### src/rtl/dsp48_preadder_sched_if.sv
// dsp48_preadder_sched_if: request, D-fetch and result signals of the pre-adder scheduler
interface dsp48_preadder_sched_if #(parameter int TAG_W = 4);
  logic             op_valid;
  logic             op_ready;
  logic [2:0]       op_code;
  logic             op_a1;
  logic [TAG_W-1:0] op_tag;
  logic             flush;
  logic             d_take;
  logic [TAG_W-1:0] d_tag;
  logic             res_valid;
  logic [TAG_W-1:0] res_tag;
  logic             op_err;
  modport master (
    output op_valid, op_code, op_a1, op_tag, flush,
    input  op_ready, d_take, d_tag, res_valid, res_tag, op_err
  );
  modport slave (
    input  op_valid, op_code, op_a1, op_tag, flush,
    output op_ready, d_take, d_tag, res_valid, res_tag, op_err
  );
endinterface

### src/rtl/dsp48_preadder_sched.sv
// dsp48_preadder_sched: issue scheduler driving INMODE, clock enables and resets of a DSP48E1 A/D pre-adder
module dsp48_preadder_sched #(
  parameter int    AREG      = 2,
  parameter int    DREG      = 1,
  parameter int    ADREG     = 1,
  parameter string USE_DPORT = "TRUE",
  parameter int    TAG_W     = 4
) (
  input  logic                  CLK,
  input  logic                  RSTN,
  dsp48_preadder_sched_if.slave bus,
  output logic [3:0]            INMODE,
  output logic                  CEA1,
  output logic                  CEA2,
  output logic                  CED,
  output logic                  CEAD,
  output logic                  RSTA,
  output logic                  RSTD
);
  localparam bit DP   = USE_DPORT == "TRUE";
  localparam int AD   = DP ? ADREG : 0;
  localparam int DOFF = DP ? DREG : 0;
  typedef enum logic [1:0] {INIT, RUN, FLUSH} state_t;
  typedef struct packed {
    logic             v;
    logic             d;
    logic [3:0]       im;
    logic [TAG_W-1:0] tag;
  } slot_t;
  state_t     state, state_nx;
  slot_t      slot_q [4];
  slot_t      eff [4];
  slot_t      new_s, res_q, res_now;
  logic [2:0] c;
  logic [1:0] la, lp;
  logic       illegal, run, take, err_q;
  // decode the request: cycles until its data reaches the pre-adder, its INMODE image, its legality
  always_comb begin
    c = bus.op_code;
    la = (AREG == 2 && bus.op_a1) ? 2'd1 : 2'(AREG);
    lp = (DP && 2'(DREG) > la) ? 2'(DREG) : la;
    illegal = c[2:1] == 2'b11 || (!DP && c inside {[3'd1:3'd4]});
    new_s = {1'b1, c inside {[3'd2:3'd4]}, c == 3'd1 || c == 3'd3, c inside {[3'd2:3'd4]}, c[2],
             AREG == 2 && bus.op_a1, bus.op_tag};
    run = state == RUN && !bus.flush;
    bus.op_ready = run && (illegal || !slot_q[lp].v);
    take = bus.op_valid && bus.op_ready && !illegal;
  end
  // slot k holds the op reaching the pre-adder k cycles from now, with this cycle's issue merged in
  always_comb begin
    for (int i = 0; i < 4; i++) eff[i] = slot_q[i].v ? slot_q[i] : (take && lp == 2'(i)) ? new_s : '0;
    res_now = AD == 1 ? res_q : eff[0];
    INMODE = run ? eff[0].im : 4'd0;
    bus.d_take = run && DP && eff[DOFF].d;
    bus.d_tag = bus.d_take ? eff[DOFF].tag : '0;
    bus.res_valid = run && res_now.v;
    bus.res_tag = bus.res_valid ? res_now.tag : '0;
    bus.op_err = err_q;
  end
  // advance the slot view one cycle; a flush or a non-RUN state drops everything in flight
  always_ff @(posedge CLK or negedge RSTN)
    if (!RSTN) begin
      for (int i = 0; i < 4; i++) slot_q[i] <= '0;
      res_q <= '0;
      err_q <= 1'b0;
    end else begin
      for (int i = 0; i < 3; i++) slot_q[i] <= run ? eff[i+1] : '0;
      slot_q[3] <= '0;
      res_q <= run ? eff[0] : '0;
      err_q <= bus.op_valid && bus.op_ready && illegal;
    end
  // state register
  always_ff @(posedge CLK or negedge RSTN)
    if (!RSTN) state <= INIT;
    else state <= state_nx;
  // INIT and FLUSH last one cycle with the slice input registers held in reset and clocks stopped
  always_comb begin
    state_nx = bus.flush ? FLUSH : RUN;
    RSTA = state != RUN;
    RSTD = state != RUN;
    {CEA1, CEA2, CED, CEAD} = {4{state == RUN}};
  end
endmodule

### src/flat_wrapper.sv
// flat-port wrapper written by rule: the top's interface ports become plain ports
module dsp48_preadder_sched_flat 
#(
  parameter int    AREG      = 2,
  parameter int    DREG      = 1,
  parameter int    ADREG     = 1,
  parameter string USE_DPORT = "    ",
  parameter int    TAG_W     = 4
)
  (CLK, RSTN, INMODE, CEA1, CEA2, CED, CEAD, RSTA, RSTD, bus_op_valid, bus_op_code, bus_op_a1, bus_op_tag, bus_flush, bus_op_ready, bus_d_take, bus_d_tag, bus_res_valid, bus_res_tag, bus_op_err);
  dsp48_preadder_sched_if #(.TAG_W(TAG_W)) bus_i ();
  input  logic CLK;
  input  logic RSTN;
  output logic [3:0] INMODE;
  output logic CEA1;
  output logic CEA2;
  output logic CED;
  output logic CEAD;
  output logic RSTA;
  output logic RSTD;
  input wire logic [$bits(bus_i.op_valid)-1:0] bus_op_valid;
  input wire logic [$bits(bus_i.op_code)-1:0] bus_op_code;
  input wire logic [$bits(bus_i.op_a1)-1:0] bus_op_a1;
  input wire logic [$bits(bus_i.op_tag)-1:0] bus_op_tag;
  input wire logic [$bits(bus_i.flush)-1:0] bus_flush;
  output wire logic [$bits(bus_i.op_ready)-1:0] bus_op_ready;
  output wire logic [$bits(bus_i.d_take)-1:0] bus_d_take;
  output wire logic [$bits(bus_i.d_tag)-1:0] bus_d_tag;
  output wire logic [$bits(bus_i.res_valid)-1:0] bus_res_valid;
  output wire logic [$bits(bus_i.res_tag)-1:0] bus_res_tag;
  output wire logic [$bits(bus_i.op_err)-1:0] bus_op_err;
  assign bus_i.op_valid = bus_op_valid;
  assign bus_i.op_code = bus_op_code;
  assign bus_i.op_a1 = bus_op_a1;
  assign bus_i.op_tag = bus_op_tag;
  assign bus_i.flush = bus_flush;
  assign bus_op_ready = bus_i.op_ready;
  assign bus_d_take = bus_i.d_take;
  assign bus_d_tag = bus_i.d_tag;
  assign bus_res_valid = bus_i.res_valid;
  assign bus_res_tag = bus_i.res_tag;
  assign bus_op_err = bus_i.op_err;
  dsp48_preadder_sched #(.AREG(AREG), .DREG(DREG), .ADREG(ADREG), .USE_DPORT(USE_DPORT), .TAG_W(TAG_W)) u_core (.CLK(CLK), .RSTN(RSTN), .bus(bus_i), .INMODE(INMODE), .CEA1(CEA1), .CEA2(CEA2), .CED(CED), .CEAD(CEAD), .RSTA(RSTA), .RSTD(RSTD));
endmodule
### config.mk
export PLATFORM = asap7
export DESIGN_NAME = dsp48_preadder_sched_flat
export DESIGN_NICKNAME = d
export VERILOG_FILES = /design/src/rtl/dsp48_preadder_sched_if.sv /design/src/rtl/dsp48_preadder_sched.sv /design/src/flat_wrapper.sv
export SDC_FILE = /design/constraint.sdc
export NUM_CORES = 1
export LEC_CHECK = 0
export BUFFER_PORTS_ARGS = -buffer_cell BUFx2_ASAP7_75t_R
export CORE_MARGIN = 1
export CORE_UTILIZATION = 53
export CORNER = WC
export DETAILED_ROUTE_END_ITERATION = 16
export HOLD_SLACK_MARGIN = 15.0
export MAX_ROUTING_LAYER = M5
export PLACE_DENSITY = 0.84
export SKIP_LAST_GASP = 1
export SLEW_MARGIN = 20
export SYNTH_ARGS = -nofsm -noshare
export SYNTH_HDL_FRONTEND = slang
export SYNTH_SLANG_ARGS = --single-unit
### constraint.sdc
# times in ps, capacitances in fF
create_clock -name CLK -period 468 [get_ports CLK]
set_clock_uncertainty 20 [all_clocks]
set_input_delay 93.6 -clock CLK [delete_from_list [all_inputs] [get_ports CLK]]
set_output_delay 93.6 -clock CLK [all_outputs]
set_load 0.5 [all_outputs]
### Word-level counts from Yosys, hierarchy flattened

Cells that the tools add are included.

| storage, ports and cells | value |
|---|---|
| register bits | 33 |
| input port bits | 12 |
| output and inout port bits | 22 |

| cells by class | value |
|---|---|
| $lt $le $gt $ge | 4 |
| eq/ne operators | 8 |
| multiplexer cells | 17 |
| bitwise operators | 1 |
| reduce and logical (&&, ||, !) cells | 19 |

Operator list:

| cell | number |
|---|---|
| $mux 10 | 12 |
| $bmux 10 s2 | 1 |
| $logic_and 1x1->1 | 12 |
| $mux 4 | 2 |
| $eq 2x2->1 const B | 3 |
| $eq 2x1->1 const B | 2 |
| $mux 2 | 2 |
| $eq 3x1->1 const B | 1 |
| $eq 3x2->1 const B | 1 |
| $ge 3x1->1 const B | 1 |
| $ge 3x2->1 const B | 1 |
| $ge 3x3->1 const B | 1 |
| $le 3x3->1 const B | 1 |
| $logic_not 1->1 | 3 |
| $logic_or 1x1->1 | 3 |
| $not 2->3 | 1 |
| $logic_not 2->1 | 1 |
| $ne 2x1->1 const B | 1 |

### Depth between registers and ports, before layout

Gate-level depths: netlist of the first run.

| depth | value |
|---|---|
| depth in word-level cells | 15 |
| gate-level depth with buffers | 5 |
| gate-level depth less buffers | 3 |

### Least setup slack after synthesis of the first run

No wires, ideal clock.

| timing | value |
|---|---|
| kind | reg-to-output |
| start | reg u_core.state[1] |
| end | out INMODE[0] |
| data arrival time | 233.2 ps |
| data required time | 354.4 ps |
| slack | 121.2 ps |
| stages on the path, launching flop included | 6 |
| path buffers | 2 |
| cell sequence | DFFASRHQNx1 > BUFx4f > INVx1 > OR4x1 > BUFx3 > NOR2x1 |

| between the ends | value |
|---|---|
| cells in the longest elaborated chain, start to end | 9 |

RTL lines:

| item | RTL line | RTL |
|---|---|---|
| from (decl) | dsp48_preadder_sched.sv:30 | `state_t state, state_nx;` |
| from (signal assigned) | dsp48_preadder_sched.sv:75 | `else state <= state_nx;` |
| $eq 2x1->1 * | dsp48_preadder_sched.sv:45 | `run = state == RUN && !bus.flush;` |
| $logic_and 1x1->1 * | dsp48_preadder_sched.sv:45 |  |
| $logic_and 1x1->1 | dsp48_preadder_sched.sv:46 | `bus.op_ready = run && (illegal \|\| !slot_q[lp].v);` |
| $logic_and 1x1->1 (2 in series) | dsp48_preadder_sched.sv:47 | `take = bus.op_valid && bus.op_ready && !illegal;` |
| $logic_and 1x1->1 | dsp48_preadder_sched.sv:51 | `for (int i = 0; i < 4; i++) eff[i] = slot_q[i].v ? slot_q[i] : (take && lp == 2'(i)) ? new_s : '0;` |
| $mux 10 (2 in series) | dsp48_preadder_sched.sv:51 |  |
| $mux 4 * | dsp48_preadder_sched.sv:53 | `INMODE = run ? eff[0].im : 4'd0;` |
| to (decl) | flat_wrapper.sv:14 | `output logic [3:0] INMODE;` |

Every way passes the cells marked *; elsewhere a longest branch is shown, timed or not.

### Worst setup path in the final report of the first run

| timing | value |
|---|---|
| start | reg u_core.state[1] |
| end | out CEAD |

| between the ends | value |
|---|---|
| cells in the longest elaborated chain, start to end | 1 |

RTL lines:

| item | RTL line | RTL |
|---|---|---|
| $eq 2x1->1 | dsp48_preadder_sched.sv:81 | `{CEA1, CEA2, CED, CEAD} = {4{state == RUN}};` |
| to (decl) | flat_wrapper.sv:18 | `output logic CEAD;` |

No other way between the ends.

==> flow_summary.toml, run 1 <==
[finish]
drive_gt1_share_pct = 37.3
areaGrowthSynthToFinish_pct = 22.2
final_cells = 160
n_antenna_cell = 0
nNetsFinal = 139

[yosys]
synth_area_per_cell_um2 = 0.139
synth_top_area_share_pct = 47.9
ys_seq_elements = 16
yosysUniqueCellTypes = 21
synthTopCellsByArea = "DFFASRHQNx1, BUFx2, AND4x2"
seq_area_frac_synth_pct = 47.9
ys_warn_count = 1
synthCells = 91
post_synth_instance_area_um2 = 12.7
yosys.area.top_type = "DFFASRHQNx1"

[min_path]
min-delay-path-class = "input port to flop"
hold_path_depth = 2

[clock_network]
clk_latency_ps = 64
cts.sinks = 16
cts_buffers = 3
cts_tree = "done"
clk_pin_slew_worst_paths_ps = 43
cts_buffer_depth = 2
h-tree-depth = 1
root_buffer = "BUFx2"

[floorplan]
core.rowCount = 17
die-area_um2 = 47.5
start_util_pct = 56.8
die_h_um = 6.89
chipWidth_um = 6.89
coreArea_um2 = 22.3
ios = 34

[setup_path]
cp-start-kind = "flop"
cp_max_fo = 7
crit_arrival_ps = 326
path_class = "flop to primary output"
reg2reg_depth = 4
critPathRequiredTime_ps = 354
cp-end-kind = "primary output"

[global_routing]
grtUsageTotal_pct = 7.57
grt-ovfl-total = 0
grt_start_max_net_pins = 17
first_global_vias = 857
grt_pass1_wl_um = 360

[power_and_ir_drop]
sw_frac_of_total_pct = 31.4
power.leakage_nw = 140
powerDensity_nw_per_um2 = 3080
p_comb_share_pct = 18.3
p_total_mw = 0.0476
power.switching_mw = 0.0149
seq_power_share_pct = 39.3
power.internal_mw = 0.0325
ir_worst_vdd_mv = 1.18
p_clk_share_pct = 42.4

[timing]
tns_ps = 0
setup_viol_count_final = 0
finalHoldViolations = 0
rsz0062_at_grt = "no"
timing.final.crit_period_ps = 440
period_share_pct = 94.0
relSlewSlack_pct = 68.0
worst_slack_ps = 27.9
clock.fmax_mhz = 2270
tightest_slew_ps = 102
maxSlewViolCount = 0

[placement]
gp_congestion = 0.530
portBuffers = 26
post-place-ws_ps = 59.6
placed_cells = 153
hpwl_um = 178

[route]
first_pass_iters = 2
drc = 0
via_per_inst = 5.38
routed_wl_um = 219
postRouteAntennaNets = 0
wire_per_inst_um = 1.37
drt-initial-drc-count = 14
via_count = 860

[run_status]
outcome = "complete, no violations"

[flow_run]
maxCapViolCount = 0
## cell usage in the layout, fill, tap and decap left out, drive strengths merged
cell type / synthesis / final
XNOR2: 1 / 1
BUF: 20 / 34
OR4: 1 / 1
DFFASRHQN: 16 / 16
AO32: 5 / 5
AND3: 10 / 10
NAND2: 2 / 2
INV: 14 / 14
AOI211: 1 / 1
AND4: 12 / 12
TIELO: 1 / 7
OA21: 1 / 1
TIEHI: 1 / 16
NOR2: 6 / 6
## worst max-delay path, stage by stage (launching register included)
cell and delay (ps):
DFFASRHQNx1 102, BUFx2 51, NAND2x1 39, INVx1 33
BUFx2 37
## layer usage
layer / global-route usage (%) / wire length [µm] / vias to the layer above
M1: - / - / 335
M2: 11.0 / 72 / 437
M3: 12.0 / 112 / 65
M4: 1.63 / 17 / 23
M5: 3.85 / 17 / 0
M6: - / 0 / 0
M7: - / 0 / -
## registers in the layout (all words and copies together) (netlist names)
register           count
u_core.slot_q         13
u_core.state           2
u_core.bus.op_err      1
## power by group through the flow
stage | logic [mW] | clock network (mW) | registers [mW]
after detailed placement | 0.00814 | 0 | 0.0194
after global routing | 0.00920 | 0.0216 | 0.0187
after floorplan | 0.00625 | 0 | 0.0194
final | 0.00873 | 0.0202 | 0.0187
after global placement | 0.00789 | 0 | 0.0194
after CTS | 0.00827 | 0.0206 | 0.0188
## area by class of cell
type	count	area, µm²
multi-input combinational	39	4.08
inverter	14	0.744
tie	23	1.01
clock buffer	4	0.394
sequential	16	6.07
timing repair buffer	30	2.20
fill	130	6.82
tap	34	0.991
## cell usage after synthesis, drive strengths merged
library cell,count
BUF,20
DFFASRHQN,16
INV,14
AND4,12
AND3,10
NOR2,6
AO32,5
NAND2,2
AOI211,1
OA21,1
OR4,1
TIEHI,1
TIELO,1
XNOR2,1
## through the flow
stage | util, % | hold WS, ps | cell area (µm²)
6_report | 69.4 | 27.5 | 15.5
5_1_grt | 69.4 | 22.8 | 15.5
4_1_cts | 68.6 | 15.7 | 15.3
3_5_place_dp | 66.5 | 81.8 | 14.8
3_3_place_gp | 66.5 | 81.9 | 14.8
2_1_floorplan | - | 45.4 | 13.6
## kinds of logic after synthesis
family	synth area share, %
AOI/OAI and AO/OA	6.79
xor gates and xnor gates	1.38
buffers and inverters	19.3
DFF	47.9
other	0.690
and+or+nand+nor	23.9
## what timing repair did
action | 4_1_cts | 5_1_grt
gates resized for setup | 0 | 1
hold buffers | 1 | 1
setup buffers | 0 | 1
endpoints found under the setup margin | 0 | 7
endpoints found under the hold margin | 16 | 1
## worst paths after layout
kind	startpoint	end	slack, ps
min in group asynchronous	RSTN	u_core.slot_q[25]	34
min reg2reg	u_core.slot_q[22]	u_core.slot_q[32]	81
max reg2reg	u_core.state[0]	u_core.slot_q[34]	125
max	u_core.state[1]	CEAD	28
min	bus_op_tag[2]	u_core.slot_q[22]	28
max in group asynchronous	RSTN	u_core.slot_q[33]	360
Power figures use the tool's default switching activity.
==> run 2: changes to the inputs <==
--- a/config.mk
+++ b/config.mk
@@ -13,6 +13,7 @@
 export HOLD_SLACK_MARGIN = 15.0
 export MAX_ROUTING_LAYER = M5
 export PLACE_DENSITY = 0.84
+export SETUP_SLACK_MARGIN = 30.0
 export SKIP_LAST_GASP = 1
 export SLEW_MARGIN = 20
 export SYNTH_ARGS = -nofsm -noshare
==> flow_summary.toml, run 2 (synthesis results as in run 1) <==
[setup_path]
cp_max_fo = 7
slowest_delay_ps = 96
slowest_stage = "DFFASRHQNx1"
critPathRequiredTime_ps = 354
cp-end-kind = "primary output"
r2r_end = "u_core.slot_q[34]"
path_delay_family = "simple AND/OR/NAND/NOR gates"
r2r_start = "u_core.state[0]"
path_class = "flop to primary output"
crit_arrival_ps = 314
cp-start-kind = "flop"
cp_num_cells = 4
crit_buf_inv = 2
r2r_slack_ps = 124
reg2reg_depth = 4
path_cells = "INVx1 -> OR4x2 -> NOR2x1 -> BUFx2"

[timing]
rsz0062_at_grt = "yes"
finalHoldViolations = 0
clock.fmax_mhz = 2340
timing.hold.ws_ps = 27.1
maxSlewViolCount = 0
tns_ps = 0
timing.final.crit_period_ps = 428
tightest_slew_ps = 103
relSlewSlack_pct = 67.8
period_share_pct = 91.4
setup_viol_count_final = 0

[floorplan]
start_util_pct = 56.8
chipWidth_um = 6.89
coreArea_um2 = 22.3
ios = 34
die-area_um2 = 47.5
die_h_um = 6.89
core.rowCount = 17

[finish]
final_common_cell = "BUFx2"
nNetsFinal = 140
regMostFlops = "u_core.slot_q"
areaGrowthSynthToFinish_pct = 23.9
largest_register_ffs = 13
drive_gt1_share_pct = 38.6
n_antenna_cell = 0
mostFrequentLayoutCells = "BUFx2, DFFASRHQNx1, TIEHIx1"

[route]
postRouteAntennaNets = 0
via_count = 883
routed_wl_um = 221
wire_per_inst_um = 1.37
first_pass_iters = 2
drc = 0
via_per_inst = 5.48
drt-initial-drc-count = 15

[placement]
hpwl_um = 178
portBuffers = 26
gp_congestion = 0.530

[global_routing]
grt-ovfl-total = 0
grt_start_max_net_pins = 17
grtUsageTotal_pct = 7.62
first_global_vias = 865
grt_pass1_wl_um = 362

[clock_network]
h-tree-depth = 1
cts.sinks = 16
clk_pin_slew_worst_paths_ps = 44
cts_buffer_depth = 2
cts_tree = "done"
cts_buffers = 3
clk_latency_ps = 64
root_buffer = "BUFx2"

[run_status]
outcome = "complete, no violations"

[flow_run]
maxCapViolCount = 0

[power_and_ir_drop]
power.leakage_nw = 148
ir_worst_vdd_mv = 1.19
powerDensity_nw_per_um2 = 3050

[min_path]
min-delay-path-class = "input port to flop"
hold_path_end = "u_core.slot_q[22]"
min_from = "bus_op_tag[2]"
hold_path_depth = 2
run 2: cell types whose count changed in the layout (fill, tap and decap cells not counted):
cell / previous run / this run
BUFx3: 1 / 7
BUFx2: 32 / 27
NAND2x1: 2 / 1
NAND2x2: 0 / 1
run 2: what timing repair did:
action,4_1_cts,5_1_grt
hold buffers,1,1
pin swaps,0,5
endpoints found under the hold margin,16,1
resized for setup,2,6
setup buffers,1,1
endpoints found under the setup margin,11,12
run 2: worst max path at each step:
stage,endpoint,slack (ps),from
after floorplan,INMODE[0],121,u_core.state[1]
after global placement,bus_op_ready,64,bus_op_code[2]
after detailed placement,bus_op_ready,60,bus_op_code[2]
after CTS,bus_op_ready,35,u_core.slot_q[29]
after global routing,bus_res_tag[0],26,u_core.state[0]
final,bus_res_tag[0],40,u_core.state[1]
run 2: layout make-up:
class	count	area [µm²]
clock buffer	4	0.394
fill	129	6.60
inverter	14	0.744
multi-input combinational	39	4.14
sequential	16	6.07
tap	34	0.991
tie	23	1.01
timing repair buffer	31	2.36
run 2: report_power, final:
| part | switching, mW | leakage [nW] | internal, mW |
|---|---|---|---|
| registers | 0.000165 | 30.2 | 0.0185 |
| logic | 0.00540 | 112 | 0.00336 |
| clock network | 0.00955 | 6.13 | 0.0107 |
run 2: metal layers:
metal	track usage (%)	routed length, µm	vias up
M1	-	-	337
M3	12.0	114	73
M5	3.85	17	0
M6	-	0	0
M7	-	0	-
M4	1.63	16	23
M2	11.2	72	450
run 2: through the flow:
| step | power, mW | instance area [µm²] | setup slack [ps] | util (%) | std cells |
|---|---|---|---|---|---|
| after floorplan | 0.0257 | 13.6 | 121 | - | 112 |
| after global placement | 0.0273 | 14.8 | 64.4 | 66.5 | 153 |
| after detailed placement | 0.0276 | 14.8 | 59.6 | 66.5 | 153 |
| after CTS | 0.0480 | 15.5 | 35.2 | 69.3 | 159 |
| after global routing | 0.0497 | 15.7 | 25.9 | 70.4 | 161 |
| final | 0.0479 | 15.7 | 40.2 | 70.4 | 161 |
==> run 3: changes to the inputs <==
--- a/config.mk
+++ b/config.mk
@@ -7,12 +7,12 @@
 export LEC_CHECK = 0
 export BUFFER_PORTS_ARGS = -buffer_cell BUFx2_ASAP7_75t_R
 export CORE_MARGIN = 1
-export CORE_UTILIZATION = 53
+export CORE_UTILIZATION = 46
 export CORNER = WC
 export DETAILED_ROUTE_END_ITERATION = 16
 export HOLD_SLACK_MARGIN = 15.0
 export MAX_ROUTING_LAYER = M5
-export PLACE_DENSITY = 0.84
+export PLACE_DENSITY = 0.74
 export SETUP_SLACK_MARGIN = 30.0
 export SKIP_LAST_GASP = 1
 export SLEW_MARGIN = 20
==> flow_summary.toml, run 3 (synthesis results as in run 1) <==
[finish]
final_common_cell = "BUFx2"
regMostFlops = "u_core.slot_q"
nNetsFinal = 141
n_antenna_cell = 0
areaGrowthSynthToFinish_pct = 25.1
largest_register_ffs = 13
mostFrequentLayoutCells = "BUFx2, DFFASRHQNx1, TIEHIx1"
nFillCells = 142
stdcell_area_um2 = 15.8
drive_gt1_share_pct = 39.1

[clock_network]
cts_buffer_depth = 2
cts_buffers = 3
clk_pin_slew_worst_paths_ps = 43
cts_tree = "done"
cts.sinks = 16
clk_latency_ps = 64
root_buffer = "BUFx2"
h-tree-depth = 1

[floorplan]
start_util_pct = 47.6
core.rowCount = 19
coreArea_um2 = 26.6
ios = 34
die_h_um = 7.25
die-area_um2 = 52.5
chipWidth_um = 7.25

[power_and_ir_drop]
power.internal_mw = 0.0326
power.leakage_nw = 147
sw_frac_of_total_pct = 31.7
power.switching_mw = 0.0152
p_clk_share_pct = 42.6
ir_worst_vdd_mv = 1.31
seq_power_share_pct = 39.0
powerDensity_nw_per_um2 = 3020
p_comb_share_pct = 18.3

[timing]
finalHoldViolations = 0
rsz0062_at_grt = "yes"
maxSlewViolCount = 0
relSlewSlack_pct = 67.9
period_share_pct = 91.4
clock.fmax_mhz = 2340
timing.final.crit_period_ps = 428
tightest_slew_ps = 103
setup_viol_count_final = 0
tns_ps = 0
timing.hold.ws_ps = 28.0

[setup_path]
cp-end-kind = "primary output"
crit_arrival_ps = 314
critPathRequiredTime_ps = 354
cp_max_fo = 7
cp-start-kind = "flop"
path_class = "flop to primary output"

[route]
routed_wl_um = 209
drt-initial-drc-count = 18
drc = 0
first_pass_iters = 3
via_per_inst = 5.07
via_count = 842
wire_per_inst_um = 1.26
postRouteAntennaNets = 0

[placement]
portBuffers = 26
place_area_um2 = 15.0
gp_congestion = 0.523
hpwl_um = 167

[min_path]
min-delay-path-class = "input port to flop"

[global_routing]
grt-ovfl-total = 0
grtUsageTotal_pct = 6.92
grt_pass1_wl_um = 343
first_global_vias = 807
grt_start_max_net_pins = 17

[flow_run]
maxCapViolCount = 0

[run_status]
outcome = "complete, no violations"
run 3: final timing paths:
| kind | start | to | slack [ps] | cells after the start |
|---|---|---|---|---|
| worst min-delay path | bus_op_tag[0] | u_core.slot_q[20] | 28 | 2 |
| worst max register to register | u_core.state[0] | u_core.slot_q[34] | 129 | 4 |
| worst min register to register | u_core.slot_q[22] | u_core.slot_q[32] | 76 | 2 |
| min in group asynchronous | RSTN | u_core.slot_q[25] | 33 | 2 |
| worst max-delay path | u_core.state[0] | INMODE[0] | 40 | 3 |
| max in group asynchronous | RSTN | u_core.slot_q[33] | 362 | 2 |
run 3: worst max-delay path: stages (launching register included):
cell and delay, ps:
DFFASRHQNx1 101, OR4x2 98, NOR2x1 21, BUFx2 29
run 3: final cells by class:
cell class	instances	area, µm²	area share (%)
tie cells	23	1.01	6.35
clock buffers	4	0.394	2.48
multi-input cells	39	4.14	26.1
well taps	38	1.11	6.99
inverters	14	0.744	4.69
repair buffers	32	2.39	15.1
flip-flops and latches	16	6.07	38.3
run 3: stage by stage:
| step | setup WS (ps) | power [mW] | util, % | cells |
|---|---|---|---|---|
| 2_1_floorplan | 121 | 0.0257 | - | 112 |
| 3_3_place_gp | 63.3 | 0.0273 | 56.3 | 157 |
| 3_5_place_dp | 60.7 | 0.0275 | 56.3 | 157 |
| 4_1_cts | 31.1 | 0.0476 | 58.4 | 163 |
| 5_1_grt | 25.8 | 0.0498 | 59.6 | 166 |
| 6_report | 40.2 | 0.0479 | 59.6 | 166 |
run 3: power groups by stage:
stage | clock [mW] | sequential, mW | combinational, mW
after CTS | 0.0204 | 0.0187 | 0.00844
final | 0.0204 | 0.0187 | 0.00879
after global placement | 0 | 0.0194 | 0.00791
after floorplan | 0 | 0.0194 | 0.00625
after global routing | 0.0218 | 0.0187 | 0.00935
after detailed placement | 0 | 0.0194 | 0.00806
run 3: what timing repair did:
item                                    in CTS  in global routing
resized for setup                            1                  4
endpoints found under the hold margin       16                  1
hold buffers                                 1                  1
endpoints found under the setup margin       7                 12
setup buffers                                1                  2
pin swaps                                    0                  2
run 3: routing by layer:
layer,vias up,routed length [µm],global-route usage [%]
M1,340,-,-
M2,433,74,10.7
M3,54,99,10.2
M4,15,23,2.27
M5,0,12,3.07
M6,0,0,-
M7,-,0,-
